===== src/rtl/dual_port_ram_be.sv =====
// dual_port_ram_be
// Simple dual-port RAM with one write port and one read port on a common clock.
// Per-byte write enables, read latency of 1 or 2 edges, selectable
// read-during-write result, out-of-range read flagging and an optional
// zero-fill sweep after reset.
//
// Ports:
//   clk        clock, all state changes on the rising edge
//   rst        asynchronous active-high reset
//   init_busy  high while the zero-fill sweep runs; both ports ignored
//   wr_en      write request
//   wr_addr    write address (>= DEPTH is dropped)
//   wr_be      byte enables, bit i selects wr_data[8i+7:8i]
//   wr_data    write data
//   rd_en      read request
//   rd_addr    read address
//   rd_data    read data, holds its value while rd_valid is low
//   rd_valid   one-cycle pulse per accepted read
//   rd_err     qualifies rd_valid: read address was >= DEPTH (rd_data = 0)
module dual_port_ram_be #(
  parameter int DATA_WIDTH    = 32,
  parameter int ADDR_SIZE     = 4,
  parameter int DEPTH         = 16,
  parameter int RD_LATENCY    = 1,
  parameter int RDW_MODE      = 0,
  parameter int INIT_ON_RESET = 1
) (
  input  logic                    clk,
  input  logic                    rst,
  output logic                    init_busy,
  input  logic                    wr_en,
  input  logic [ADDR_SIZE-1:0]    wr_addr,
  input  logic [DATA_WIDTH/8-1:0] wr_be,
  input  logic [DATA_WIDTH-1:0]   wr_data,
  input  logic                    rd_en,
  input  logic [ADDR_SIZE-1:0]    rd_addr,
  output logic [DATA_WIDTH-1:0]   rd_data,
  output logic                    rd_valid,
  output logic                    rd_err
);

  localparam int BE_W = DATA_WIDTH / 8;

  localparam logic [0:0] CLEAR = 1'b0;
  localparam logic [0:0] IDLE  = 1'b1;
  localparam logic [0:0] RESET_STATE = (INIT_ON_RESET != 0) ? CLEAR : IDLE;

  // One extra bit so DEPTH == 2**ADDR_SIZE is still representable.
  localparam logic [ADDR_SIZE:0]   DEPTH_X   = (ADDR_SIZE + 1)'(DEPTH);
  localparam logic [ADDR_SIZE-1:0] LAST_ADDR = ADDR_SIZE'(DEPTH - 1);

  function automatic logic [DATA_WIDTH-1:0] merge_bytes(
    input logic [DATA_WIDTH-1:0] old_word,
    input logic [DATA_WIDTH-1:0] new_word,
    input logic [BE_W-1:0]       be
  );
    logic [DATA_WIDTH-1:0] w;
    w = old_word;
    for (int i = 0; i < BE_W; i++) begin
      if (be[i]) w[8*i +: 8] = new_word[8*i +: 8];
    end
    return w;
  endfunction

  logic [DATA_WIDTH-1:0] mem [DEPTH];
  logic [0:0]            state;
  logic [ADDR_SIZE-1:0]  cnt;

  logic                  wr_ok_p0;
  logic                  vld_p0;
  logic                  err_p0;
  logic [DATA_WIDTH-1:0] old_p0;
  logic [DATA_WIDTH-1:0] word_p0;

  logic                  vld_out;
  logic                  err_out;
  logic [DATA_WIDTH-1:0] word_out;

  assign init_busy = (state == CLEAR);
  assign wr_ok_p0  = wr_en && !init_busy && ({1'b0, wr_addr} < DEPTH_X);
  assign vld_p0    = rd_en && !init_busy;
  assign err_p0    = ({1'b0, rd_addr} >= DEPTH_X);

  // Zero-fill sweep: one word per edge, then idle until the next reset.
  always_ff @(posedge clk or posedge rst) begin
    if (rst) begin
      state <= RESET_STATE;
      cnt   <= '0;
    end else if (state == CLEAR) begin
      if (cnt == LAST_ADDR) begin
        state <= IDLE;
        cnt   <= '0;
      end else begin
        cnt <= cnt + 1'b1;
      end
    end
  end

  // Storage is never reset; the sweep owns the write port while busy.
  always_ff @(posedge clk) begin
    if (init_busy) begin
      mem[cnt] <= '0;
    end else if (wr_ok_p0) begin
      mem[wr_addr] <= merge_bytes(mem[wr_addr], wr_data, wr_be);
    end
  end

  // ---- stage p0: array lookup and same-address bypass ----
  // The array read is the pre-edge contents, i.e. old data; the merged word
  // is substituted only when new-data read-during-write is selected.
  always_comb begin
    old_p0  = '0;
    word_p0 = '0;
    if (!err_p0) begin
      old_p0  = mem[rd_addr];
      word_p0 = old_p0;
      if (RDW_MODE != 0 && wr_ok_p0 && wr_addr == rd_addr) begin
        word_p0 = merge_bytes(old_p0, wr_data, wr_be);
      end
    end
  end

  // ---- stage p1: optional extra register for two-edge latency ----
  if (RD_LATENCY == 2) begin : g_lat2
    logic                  vld_p1;
    logic                  err_p1;
    logic [DATA_WIDTH-1:0] word_p1;

    always_ff @(posedge clk or posedge rst) begin
      if (rst) begin
        vld_p1  <= 1'b0;
        err_p1  <= 1'b0;
        word_p1 <= '0;
      end else begin
        vld_p1 <= vld_p0;
        err_p1 <= err_p0;
        if (vld_p0) word_p1 <= word_p0;
      end
    end

    assign vld_out  = vld_p1;
    assign err_out  = err_p1;
    assign word_out = word_p1;
  end else begin : g_lat1
    assign vld_out  = vld_p0;
    assign err_out  = err_p0;
    assign word_out = word_p0;
  end

  // ---- output stage: rd_data only moves on a valid read ----
  always_ff @(posedge clk or posedge rst) begin
    if (rst) begin
      rd_valid <= 1'b0;
      rd_err   <= 1'b0;
      rd_data  <= '0;
    end else begin
      rd_valid <= vld_out;
      rd_err   <= vld_out && err_out;
      if (vld_out) rd_data <= word_out;
    end
  end

endmodule


===== config.mk =====
export PLATFORM = asap7
export DESIGN_NAME = dual_port_ram_be
export DESIGN_NICKNAME = d
export VERILOG_FILES = /design/src/rtl/dual_port_ram_be.sv
export SDC_FILE = /design/constraint.sdc
export NUM_CORES = 1
export LEC_CHECK = 0
export ABC_AREA = 1
export BUFFER_PORTS_ARGS = -buffer_cell BUFx2_ASAP7_75t_R
export CAP_MARGIN = 20
export CORE_UTILIZATION = 35
export CORNER = BC
export DETAILED_ROUTE_END_ITERATION = 8
export PLACE_DENSITY_LB_ADDON = 0.25
export SLEW_MARGIN = 0
export SYNTH_ARGS = -nofsm -noshare
export SYNTH_HDL_FRONTEND = slang
export SYNTH_SLANG_ARGS = --single-unit
export TNS_END_PERCENT = 20

===== constraint.sdc =====
# times in ps, capacitances in fF
create_clock -name clk -period 650 [get_ports clk]
set_input_delay 162.5 -clock clk [delete_from_list [all_inputs] [get_ports clk]]
set_output_delay 162.5 -clock clk [all_outputs]
set_load 0.5 [all_outputs]

After elaboration in Yosys (flattened, before gate mapping)
Memory sizes are Yosys's and may differ from the RTL's. A register that Yosys moved wholly into a read port is not among the register bits.
Cells that the tools add are included.
{ "classes": {"add_sub_neg": 1, "n_eq_ne": 5, "n_mux": 22, "bitwise_logic": 1, "reduce_logical": 7} }
{ "op_table": {"columns": ["cell", "count"], "rows": [
  ["$mux W8", 12],
  ["$mux W32", 1],
  ["$reduce_or A32 Y1", 1],
  ["$mux W4", 3],
  ["$ne A3 B3 Y1 const B", 4],
  ["$reduce_and A2 Y1", 4],
  ["$mux W1", 6],
  ["$add A4 B1 Y4 const B", 1],
  ["$eq A4 B4 Y1 const B", 1],
  ["$logic_and A1 B1 Y1", 2],
  ["$not A1 Y1", 1]
]} }
{ "totals": {"reg_bits": 6, "mem_bits_rw": 512, "in_bits": 48, "wordCells": 40, "mem_count": 1} }
{ "memory_table": {"columns": ["name", "depth", "word_bits", "read_ports", "rd_ports_with_merged_regs", "write_ports", "line", "text"], "rows": [
  ["mem", 16, 32, 1, 1, 1, "65", "logic [DATA_WIDTH-1:0] mem [DEPTH];"]
]} }

Logic depth before layout (Yosys ltp)
Gate-level depths: netlist of run 1.
{ "logic_depth": {"word_depth": 7, "ltp_mapped": 11, "depth_no_buf": 9} }

Worst setup path before layout of run 1
Ideal clock, no wire load.
{ "synth_path": {"path_type": "input -> register", "start": "input wr_en", "end": "memory mem[10][0]", "setup_time_ps": 8.2, "arrival_time_ps": 348.6, "t_required_ps": 641.8, "slack_ps": 293.1, "cell_stages": 10, "cell_sequence": "INVx3 NOR2x2 OAI21x1 NAND3x1 NAND2x2 NAND2x2 NOR2x2 BUFx12f NAND3x2 NAND2x2"} }
{ "synth_via": {"elab_chain_cells": 7, "word_cells_on_any_way": 16, "classes_between": "4 x eq/ne; 6 x mux; 6 x reduce/logical"} }
{ "synth_lines": {"columns": ["item", "line", "text"], "rows": [
  ["from (decl)", "31", "input logic wr_en,"],
  ["$logic_and A1 B1 Y1 (*)", "80", "assign wr_ok_p0 = wr_en && !init_busy && ({1'b0, wr_addr} < DEPTH_X);"],
  ["$mux W1", "103", "end else if (wr_ok_p0) begin"],
  ["$mux W1", "101", "if (init_busy) begin"],
  ["$mux W1 (implied by the code)", "104", "mem[wr_addr] <= merge_bytes(mem[wr_addr], wr_data, wr_be);"],
  ["$reduce_and A2 Y1 (no source line)", null, null],
  ["$reduce_or A32 Y1 (no source line)", null, null],
  ["$mux W32 (no source line) or $mux W4 (tied branches)", null, null],
  ["to (decl)", "65", null]
]} }
Mark *: on every way between the ends. The rest lies on a longest branch, timed or not.

==> results.json, run 1 <==
{
  "clock-sinks": 550,
  "die-area_um2": 1940,
  "synth_largest_area_cell": "DFFHQNx1",
  "yosysWarnings": 1,
  "relSlewSlack": 0.0752,
  "cts_max_level": 2,
  "worst_pin_slew_ps": 296,
  "wl_m3_mm": 6.90,
  "dpl.hpwl_mm": 8.59,
  "cts_buffers": 34,
  "maxSlewViolCount": 0,
  "cts-resized-gates": 0,
  "grt_max_degree": 91,
  "routed_via_density": 7.97,
  "rows": 155,
  "worstPathArrival_ps": 469,
  "syn_area_um2": 620,
  "synth_comb_area_leader": "simple AND/OR/NAND/NOR gates",
  "setup_viol": 0,
  "dr.pass1.iters": 4,
  "hold_violations": 0,
  "ioPinCount": 83,
  "outcome": "completed",
  "yosys.area_share.simple": 0.386,
  "synth_area_per_cell_um2": 0.156,
  "timing.final.crit_share": 0.635,
  "core_area_um2": 1760,
  "die_w_um": 44.1,
  "drv_cap": 0,
  "vias": 34031,
  "clock.fmax_mhz": 2420,
  "wl_m2_mm": 6.56,
  "synth_cell_types": 33,
  "cp_max_fo": 85,
  "critPathCaptureType": "register",
  "routed_wl_mm": 14.5,
  "yosys-top-cells-area": "DFFHQNx1 (24%), NAND3x2 (23%), NAND2x2 (12%)",
  "ant_nets": 0,
  "synth_adder_area_share": 0,
  "gr-total-overflow": 0,
  "grt_setup_unrepaired": "no",
  "synth_compound_area_frac": 0.205,
  "final_nets": 3906,
  "finClkSkew_ps": 8.23,
  "worst_hold_path_type": "reg2reg",
  "crit_type": "in2reg",
  "wl_per_cell_um": 3.39,
  "grtUsageTotal": 0.0886,
  "synth_top_area_share": 0.241,
  "leakagePower_nw": 375,
  "start_util": 0.353,
  "clk_pin_slew_worst_paths_ps": 15,
  "final_common_cell": "AO21x1",
  "ir_worst_vdd_v": 0.00223,
  "startpoint_type": "input port",
  "m4_length_um": 877,
  "cp.required_ps": 706,
  "grt_pass1_vias": 30621,
  "n_fill_cell": 7745,
  "die_height_um": 44.1,
  "layout_common_cells": "AO21x1 (577), INVx1 (559), OAI21x1 (522), NAND2x2 (513), DFFHQNx1 (512)",
  "register_area_um2": 164,
  "clock-root-buffer": "BUFx8",
  "power_per_cell_area_nw_per_um2": 5840,
  "dp.cells": 4210,
  "fin_cells": 4271,
  "cts_tree": "done",
  "cts_setup_buffers": 0,
  "multi_input_area_um2": 367,
  "hold_buffers": 0,
  "drt_iter0_drc": 500,
  "synthXorXnorAreaFrac": 0.000776,
  "setup_tns_ps": 0,
  "worstSkewPairLatency_ps": 78,
  "clock_path_buffers": 3,
  "synth-seq-cells": 550,
  "fin_crit_ps": 413,
  "syn_to_final_growth_pct": -2.66,
  "numPortBuffers": 81,
  "drive_gt1_frac": 0.352,
  "synth-seq-area-share": 0.264,
  "drc": 0,
  "antennaDiodeCount": 0,
  "syn_inst": 3977,
  "grt_pass1_wl_mm": 20.8,
  "place.gp.congestion": 0.547,
  "p_total_mw": 3.53
}
## worst max-delay path, cell delays in order
cell and delay, ps:
BUFx6f 32, INVx3 70, BUFx6f 51, AO21x1 27, AO21x1 16, AO21x1 16
AO21x1 19, AOI21x1 9
## state kept, by name, summed over array words and instances (netlist names)
signal    count
rd_valid      1
rd_data      32
state         1
cnt           4
mem         512
## cells in the mapped netlist, drive strengths merged
library cell and n:
OAI21 522, BUF 397, DFFASRHQN 38, XOR2 2
OAI22 32, AO21 577, DFFHQN 512, NOR2 122
OR4 1, INV 568, NAND2 547, TIELO 1
TIEHI 1, NAND3 520, AND3 32, XNOR2 1
AOI21 34, OA21 69, AND2 1
## layout make-up
type | instances | area share
repair buffers | 205 | 0.0338
multi-input cells | 2460 | 0.608
clock inverters | 6 | 0.000894
tie cells | 39 | 0.00283
clock buffers | 55 | 0.0232
inverters | 568 | 0.0416
flip-flops and latches | 550 | 0.271
well taps | 388 | 0.0187
## layer usage
metal  up-vias  part of all wire  global-route usage
M1       12110                 -                   -
M2       20557              0.45               0.235
M3        1267              0.48               0.174
M4          97             0.061              0.0156
M5           0            0.0084             0.00675
M6           0                 0                   0
M7           -                 0                   0
## stage by stage
step / area (um^2) / hold WS [ps] / utilization / worst slack, ps
6_report: 604 / 42.8 / 0.343 / 237
5_1_grt: 604 / 44.8 / 0.343 / 237
4_1_cts: 604 / 43.1 / 0.343 / 264
3_5_place_dp: 589 / 42.5 / 0.335 / 175
3_3_place_gp: 588 / 42.5 / 0.335 / 177
2_1_floorplan: 622 / 41.4 / - / 293
## cells by family after synthesis
kind of cell | count (synthesis)
buffers and inverters | 965
DFF | 550
AOI/OAI and AO/OA | 1234
other | 2
xor gates and xnor gates | 3
and+or+nand+nor | 1223
## worst paths after layout
check	from	end	slack, ps	cells after the start
setup / recovery	rd_addr[0]	rd_data[3]	237	8
min in group asynchronous	rst	cnt[3]	112	2
hold reg to reg	mem[9][23]	mem[9][23]	43	3
setup reg to reg	state	mem[15][31]	274	10
max in group asynchronous	rst	rd_data[12]	433	3
hold / removal	mem[9][23]	mem[9][23]	43	3
## where the power goes
group          switching (mW)  total [mW]  internal [mW]
logic                   0.614       0.897          0.283
clock network           0.511        1.11          0.602
registers              0.0613        1.52           1.46
total                    1.19        3.53           2.34
Power figures use the tool's default switching activity.
==> run 2: changes to the inputs <==
--- a/config.mk
+++ b/config.mk
@@ -5,7 +5,7 @@
 export SDC_FILE = /design/constraint.sdc
 export NUM_CORES = 1
 export LEC_CHECK = 0
-export ABC_AREA = 1
+export ABC_AREA = 0
 export BUFFER_PORTS_ARGS = -buffer_cell BUFx2_ASAP7_75t_R
 export CAP_MARGIN = 20
 export CORE_UTILIZATION = 35
==> constraint.sdc (replaced) <==
# times in ps, capacitances in fF
create_clock -name clk -period 350 [get_ports clk]
set_input_delay 87.5 -clock clk [delete_from_list [all_inputs] [get_ports clk]]
set_output_delay 87.5 -clock clk [all_outputs]
set_load 0.5 [all_outputs]
==> results.json, run 2 <==
{
  "outcome": "completed",
  "ir_worst_vdd_v": 0.00577,
  "yosysWarnings": 1,
  "grt_pass1_vias": 22534,
  "cp.required_ps": 416,
  "layout_common_cells": "DFFHQNx1 (512), NAND2x1 (402), AO21x1 (392), AND3x1 (323), INVx1 (255)",
  "gr-total-overflow": 0,
  "wl_m3_mm": 4.47,
  "core_area_um2": 1090,
  "clock_path_buffers": 3,
  "ioPinCount": 83,
  "synth_largest_area_cell": "DFFHQNx1",
  "largest-register": "mem",
  "power_per_cell_area_nw_per_um2": 13200,
  "drv_cap": 0,
  "drc": 0,
  "reg2reg_slack_ps": 59,
  "clock-sinks": 550,
  "routed_via_density": 7.95,
  "cts_tree": "done",
  "ant_nets": 0,
  "register_area_um2": 164,
  "timing.final.crit_share": 0.833,
  "final_nets": 3041,
  "cp_max_fo": 35,
  "synth_area_per_cell_um2": 0.127,
  "final_common_cell": "DFFHQNx1",
  "relSlewSlack": 0.498,
  "worstSkewPairLatency_ps": 80,
  "rr_worst_depth": 8,
  "grt_setup_unrepaired": "no",
  "vias": 26403,
  "dr.pass1.iters": 5,
  "clk_pin_slew_worst_paths_ps": 18,
  "critPathCaptureType": "register",
  "cts_max_level": 1,
  "crit_type": "reg2reg",
  "m4_length_um": 580,
  "synth_top_area_share": 0.389,
  "die-area_um2": 1230,
  "die_height_um": 35.1,
  "cts_buffers": 30,
  "holdPathStages": 1,
  "path_cells": "BUFx3 > AO21x1 > BUFx3 > AND4x1 > AO22x1 > BUFx3 > NAND2x1 > OAI21x1",
  "routed_wl_mm": 9.42,
  "grtUsageTotal": 0.0891,
  "cts-resized-gates": 0,
  "largest_reg_flops": 512,
  "slowest_delay_ps": 44,
  "worst_pin_slew_ps": 161,
  "largest_registers": "mem: 512 flops, rd_data: 32 flops, cnt: 4 flops",
  "place.gp.congestion": 0.553,
  "drive_gt1_frac": 0.189,
  "maxSlewViolCount": 0,
  "cpMostUsedCell": "BUFx3",
  "synth-seq-area-share": 0.426,
  "clock.fmax_mhz": 3430,
  "grt_max_degree": 64,
  "syn_to_final_growth_pct": 4.36,
  "synth_flop_cell": "DFFHQNx1",
  "yosysMostFrequentCell": "DFFHQNx1",
  "synth-seq-cells": 550,
  "fin_crit_ps": 291,
  "worst_slack_ps": 58.6,
  "hold_violations": 0,
  "wl_per_cell_um": 2.84,
  "clock-root-buffer": "BUFx8",
  "critPathSlowestCell": "DFFASRHQNx1",
  "finClkSkew_ps": 10.0,
  "antennaDiodeCount": 0,
  "place_ws_ps": 30.8,
  "r2r-start": "state",
  "rows": 122,
  "leakagePower_nw": 259,
  "start_util": 0.353,
  "die_w_um": 35.1,
  "synth_cell_types": 32,
  "wl_m2_mm": 4.17,
  "syn_inst": 3014,
  "n_fill_cell": 5339,
  "dpl.hpwl_mm": 6.34,
  "setup_tns_ps": 0,
  "syn_area_um2": 384,
  "numPortBuffers": 81,
  "r2r_end": "mem[14][16]",
  "hold_buffers": 0,
  "multi_input_area_um2": 186,
  "synthArstFlopShare": 0.0691,
  "grt_pass1_wl_mm": 13.8,
  "cts_setup_buffers": 0,
  "min_from": "mem[9][11]",
  "synthTopCellsByCount": "DFFHQNx1 (512), NAND2x1 (402), AO21x1 (394)",
  "hold_end": "mem[9][11]",
  "worst_hold_path_type": "reg2reg",
  "setup_viol": 0,
  "yosys-top-cells-area": "DFFHQNx1 (39%), NAND2x1 (9.2%), AO21x1 (9.0%)",
  "drt_iter0_drc": 605,
  "worstPathArrival_ps": 357,
  "startpoint_type": "register"
}
-- run 2: worst max-delay path by stage --
stage | start | end | slack [ps] | depth (start not counted)
final | state | mem[14][16] | 59 | 8
after global routing | state | mem[14][16] | 50 | 8
after CTS | state | mem[14][17] | 68 | 8
after detailed placement | wr_be[3] | mem[10][10] | 31 | 8
after global placement | wr_en | mem[10][14] | 34 | 7
after floorplan | wr_be[3] | mem[10][31] | 77 | 9
-- run 2: final cells by class --
type,instances,share of cell area
multi-input combinational,1933,0.464
sequential,550,0.409
timing repair buffer,183,0.0406
clock buffer,44,0.0299
inverter,256,0.0280
tap,306,0.0223
tie,39,0.00426
clock inverter,12,0.00237
-- run 2: cell families after synthesis --
family          Yosys count  synth area share
other cells               2          0.000228
flops                   550             0.426
compound gates          868             0.235
buf+inv                 529            0.0892
simple gates           1062             0.248
xor+xnor                  3           0.00125
-- run 2: where the power goes --
part | leakage, nW | internal, mW | switching [mW] | total [mW]
clock network | 12.5 | 0.987 | 0.879 | 1.87
logic | 158 | 0.316 | 0.369 | 0.686
registers | 88.1 | 2.63 | 0.127 | 2.75
total | 259 | 3.93 | 1.37 | 5.30
-- run 2: per-layer routing --
metal,track usage,vias up,part of all wire
M4,0.0127,123,0.062
M7,0,-,0
M1,-,10165,-
M2,0.231,14989,0.44
M3,0.177,1126,0.47
M6,0,0,0
M5,0.0129,0,0.022
-- run 2: worst max-delay path: cells and delay by family, from the launching register on --
family | cells | cell delay [ps]
AND/OR/NAND/NOR | 2 | 41
AO/OA/AOI/OAI | 3 | 60
flip-flops | 1 | 44
buffers and inverters | 3 | 102
-- run 2: per-stage QoR --
stage	utilization	total power [mW]	cell area [um^2]	cells	hold slack, ps
floorplan	-	3.40	386	3051	35.3
global placement	0.356	3.51	388	3267	36.0
detailed placement	0.356	3.52	388	3267	36.3
CTS	0.368	5.33	401	3323	35.5
global route	0.368	5.43	401	3323	37.4
finish	0.368	5.30	401	3323	36.2
==> run 3: changes to the inputs <==
--- a/config.mk
+++ b/config.mk
@@ -5,7 +5,7 @@
 export SDC_FILE = /design/constraint.sdc
 export NUM_CORES = 1
 export LEC_CHECK = 0
-export ABC_AREA = 0
+export ABC_AREA = 1
 export BUFFER_PORTS_ARGS = -buffer_cell BUFx2_ASAP7_75t_R
 export CAP_MARGIN = 20
 export CORE_UTILIZATION = 35
==> constraint.sdc (replaced) <==
# times in ps, capacitances in fF
create_clock -name clk -period 260 [get_ports clk]
set_input_delay 65 -clock clk [delete_from_list [all_inputs] [get_ports clk]]
set_output_delay 65 -clock clk [all_outputs]
set_load 0.5 [all_outputs]
==> results.json, run 3 (same netlist as run 1, synthesis figures left out) <==
{
  "clock.fmax_mhz": 3650,
  "ant_nets": 0,
  "largest-register": "mem",
  "finClkSkew_ps": 10.1,
  "place_ws_ps": -39.5,
  "grt_use_m3": 0.183,
  "grt_max_degree": 49,
  "relSlewSlack": 0.604,
  "r2r_end": "mem[7][7]",
  "worstSkewPairLatency_ps": 80,
  "clock_path_buffers": 3,
  "fin_crit_ps": 274,
  "clk_pin_slew_worst_paths_ps": 14,
  "timing.final.crit_share": 1.05,
  "drc": 0,
  "clock-root-buffer": "BUFx8",
  "dpl.hpwl_mm": 10.8,
  "largest_reg_flops": 512,
  "drive_gt1_frac": 0.423,
  "ioPinCount": 83,
  "setup_viol": 386,
  "startpoint_type": "register",
  "p_total_mw": 9.24,
  "rows": 155,
  "cp.required_ps": 329,
  "die-area_um2": 1940,
  "dpl-instance-area_um2": 642,
  "gr-total-overflow": 0,
  "final_nets": 4379,
  "crit_type": "reg2reg",
  "antennaDiodeCount": 0,
  "wl_m2_mm": 6.47,
  "die_height_um": 44.1,
  "grt_pass1_wl_mm": 21.4,
  "core_area_um2": 1760,
  "register_area_um2": 164,
  "drt_iter0_drc": 499,
  "worst_hold_path_type": "in2async",
  "wl_per_cell_um": 3.13,
  "cp_max_fo": 9,
  "outcome": "finished with violations",
  "vias": 35709,
  "stdcell_area_um2": 671,
  "gr-usage-m4": 0.0186,
  "place.gp.congestion": 0.558,
  "grt_setup_unrepaired": "yes",
  "layout_common_cells": "AO21x1 (577), INVx1 (559), OAI21x1 (522), NAND2x2 (513), DFFHQNx1 (512)",
  "worstPathArrival_ps": 343,
  "wl_m3_mm": 7.23,
  "dp.cells": 4630,
  "largest_registers": "mem: 512 flops, rd_data: 32 flops, cnt: 4 flops",
  "grt-busiest-layer": "M2",
  "cts_tree": "done",
  "fin_cells": 4746,
  "n_fill_cell": 7902,
  "cts_max_level": 2,
  "routed_via_density": 7.52,
  "m4_length_mm": 1.03,
  "syn_to_final_growth_pct": 8.15,
  "reg2reg_slack_ps": -14,
  "fin_util": 0.381,
  "final_common_cell": "AO21x1",
  "violations": "negative setup slack",
  "dr.pass1.iters": 4,
  "rr_worst_depth": 13,
  "start_util": 0.353,
  "maxSlewViolCount": 0,
  "clock-sinks": 550,
  "drv_cap": 0,
  "leakagePower_nw": 455,
  "multi_input_area_um2": 367,
  "grtUsageTotal": 0.0911,
  "die_w_um": 44.1,
  "routed_wl_mm": 14.9,
  "worst_pin_slew_ps": 127,
  "cts_buffers": 35,
  "power_per_cell_area_nw_per_um2": 13800,
  "worst_slack_ps": -14.1,
  "ir_worst_vdd_v": 0.00533,
  "grtUsagem2": 0.233,
  "numPortBuffers": 81,
  "r2r-start": "state",
  "grt_pass1_vias": 32116,
  "hold_violations": 0,
  "critPathCaptureType": "register"
}
run 3: cell count changes in the layout (fill, tap and decap cells not counted), sizes merged, moves of 140 or more:
cell   delta
AO21    +182
BUF     +505
NAND2   +140
NAND3   +519
INV     +304
AND3    -292
OAI21   +481
OA211   -201
run 3: cell type report:
| cell class | instances | area share |
|---|---|---|
| clock buffers | 55 | 0.0207 |
| flip-flops and latches | 550 | 0.244 |
| tie cells | 39 | 0.00254 |
| inverters | 568 | 0.0374 |
| well taps | 388 | 0.0169 |
| repair buffers | 677 | 0.127 |
| clock inverters | 9 | 0.00333 |
| multi-input cells | 2460 | 0.548 |
run 3: per-stage QoR:
step | setup TNS, ps | hold slack (ps)
after detailed placement | -15553 | 42.4
after global routing | -5260 | 8.96
after global placement | -14739 | 42.5
after floorplan | -2170 | 41.4
final | -2284 | 10.2
after CTS | -500 | 3.97
run 3: where the power goes:
part / total [mW] / internal (mW) / switching, mW
Clock: 2.88 / 1.53 / 1.35
Sequential: 3.79 / 3.64 / 0.150
Combinational: 2.57 / 0.962 / 1.61
Total: 9.24 / 6.13 / 3.11
run 3: worst max path at each step:
stage,startpoint,end,slack (ps),cells after the start
floorplan,state,mem[13][7],-6,11
global placement,wr_en,mem[0][16],-37,13
detailed placement,wr_en,mem[2][12],-39,10
CTS,state,mem[2][13],-8,12
global route,state,mem[2][13],-21,13
finish,state,mem[7][7],-14,13
run 3: layer usage:
layer,share of wire,up-vias
M1,-,13045
M2,0.44,21231
M3,0.49,1336
M4,0.069,97
M5,0.0092,0
M6,0,0
M7,0,-
run 3: worst max-delay path: stages, from the launching register on:
cell,delay (ps)
DFFASRHQNx1,40
BUFx3,18
INVx4,7
NAND2x2,9
AOI21x1,14
BUFx3,21
OAI21x1,14
NAND2x2,10
BUFx3,16
NAND2x2,18
NOR2x2,25
BUFx12f,21
NAND3x2,25
NAND2x2,7
run 3: timing repair:
action / CTS / global route
gates resized for setup: 50 / 111
cloned: 4 / 6
setup buffers: 10 / 32
pin swaps: 87 / 149
hold buffers: 0 / 0
endpoints found under the hold margin: 0 / 0
setup endpoints to repair: 509 / 496
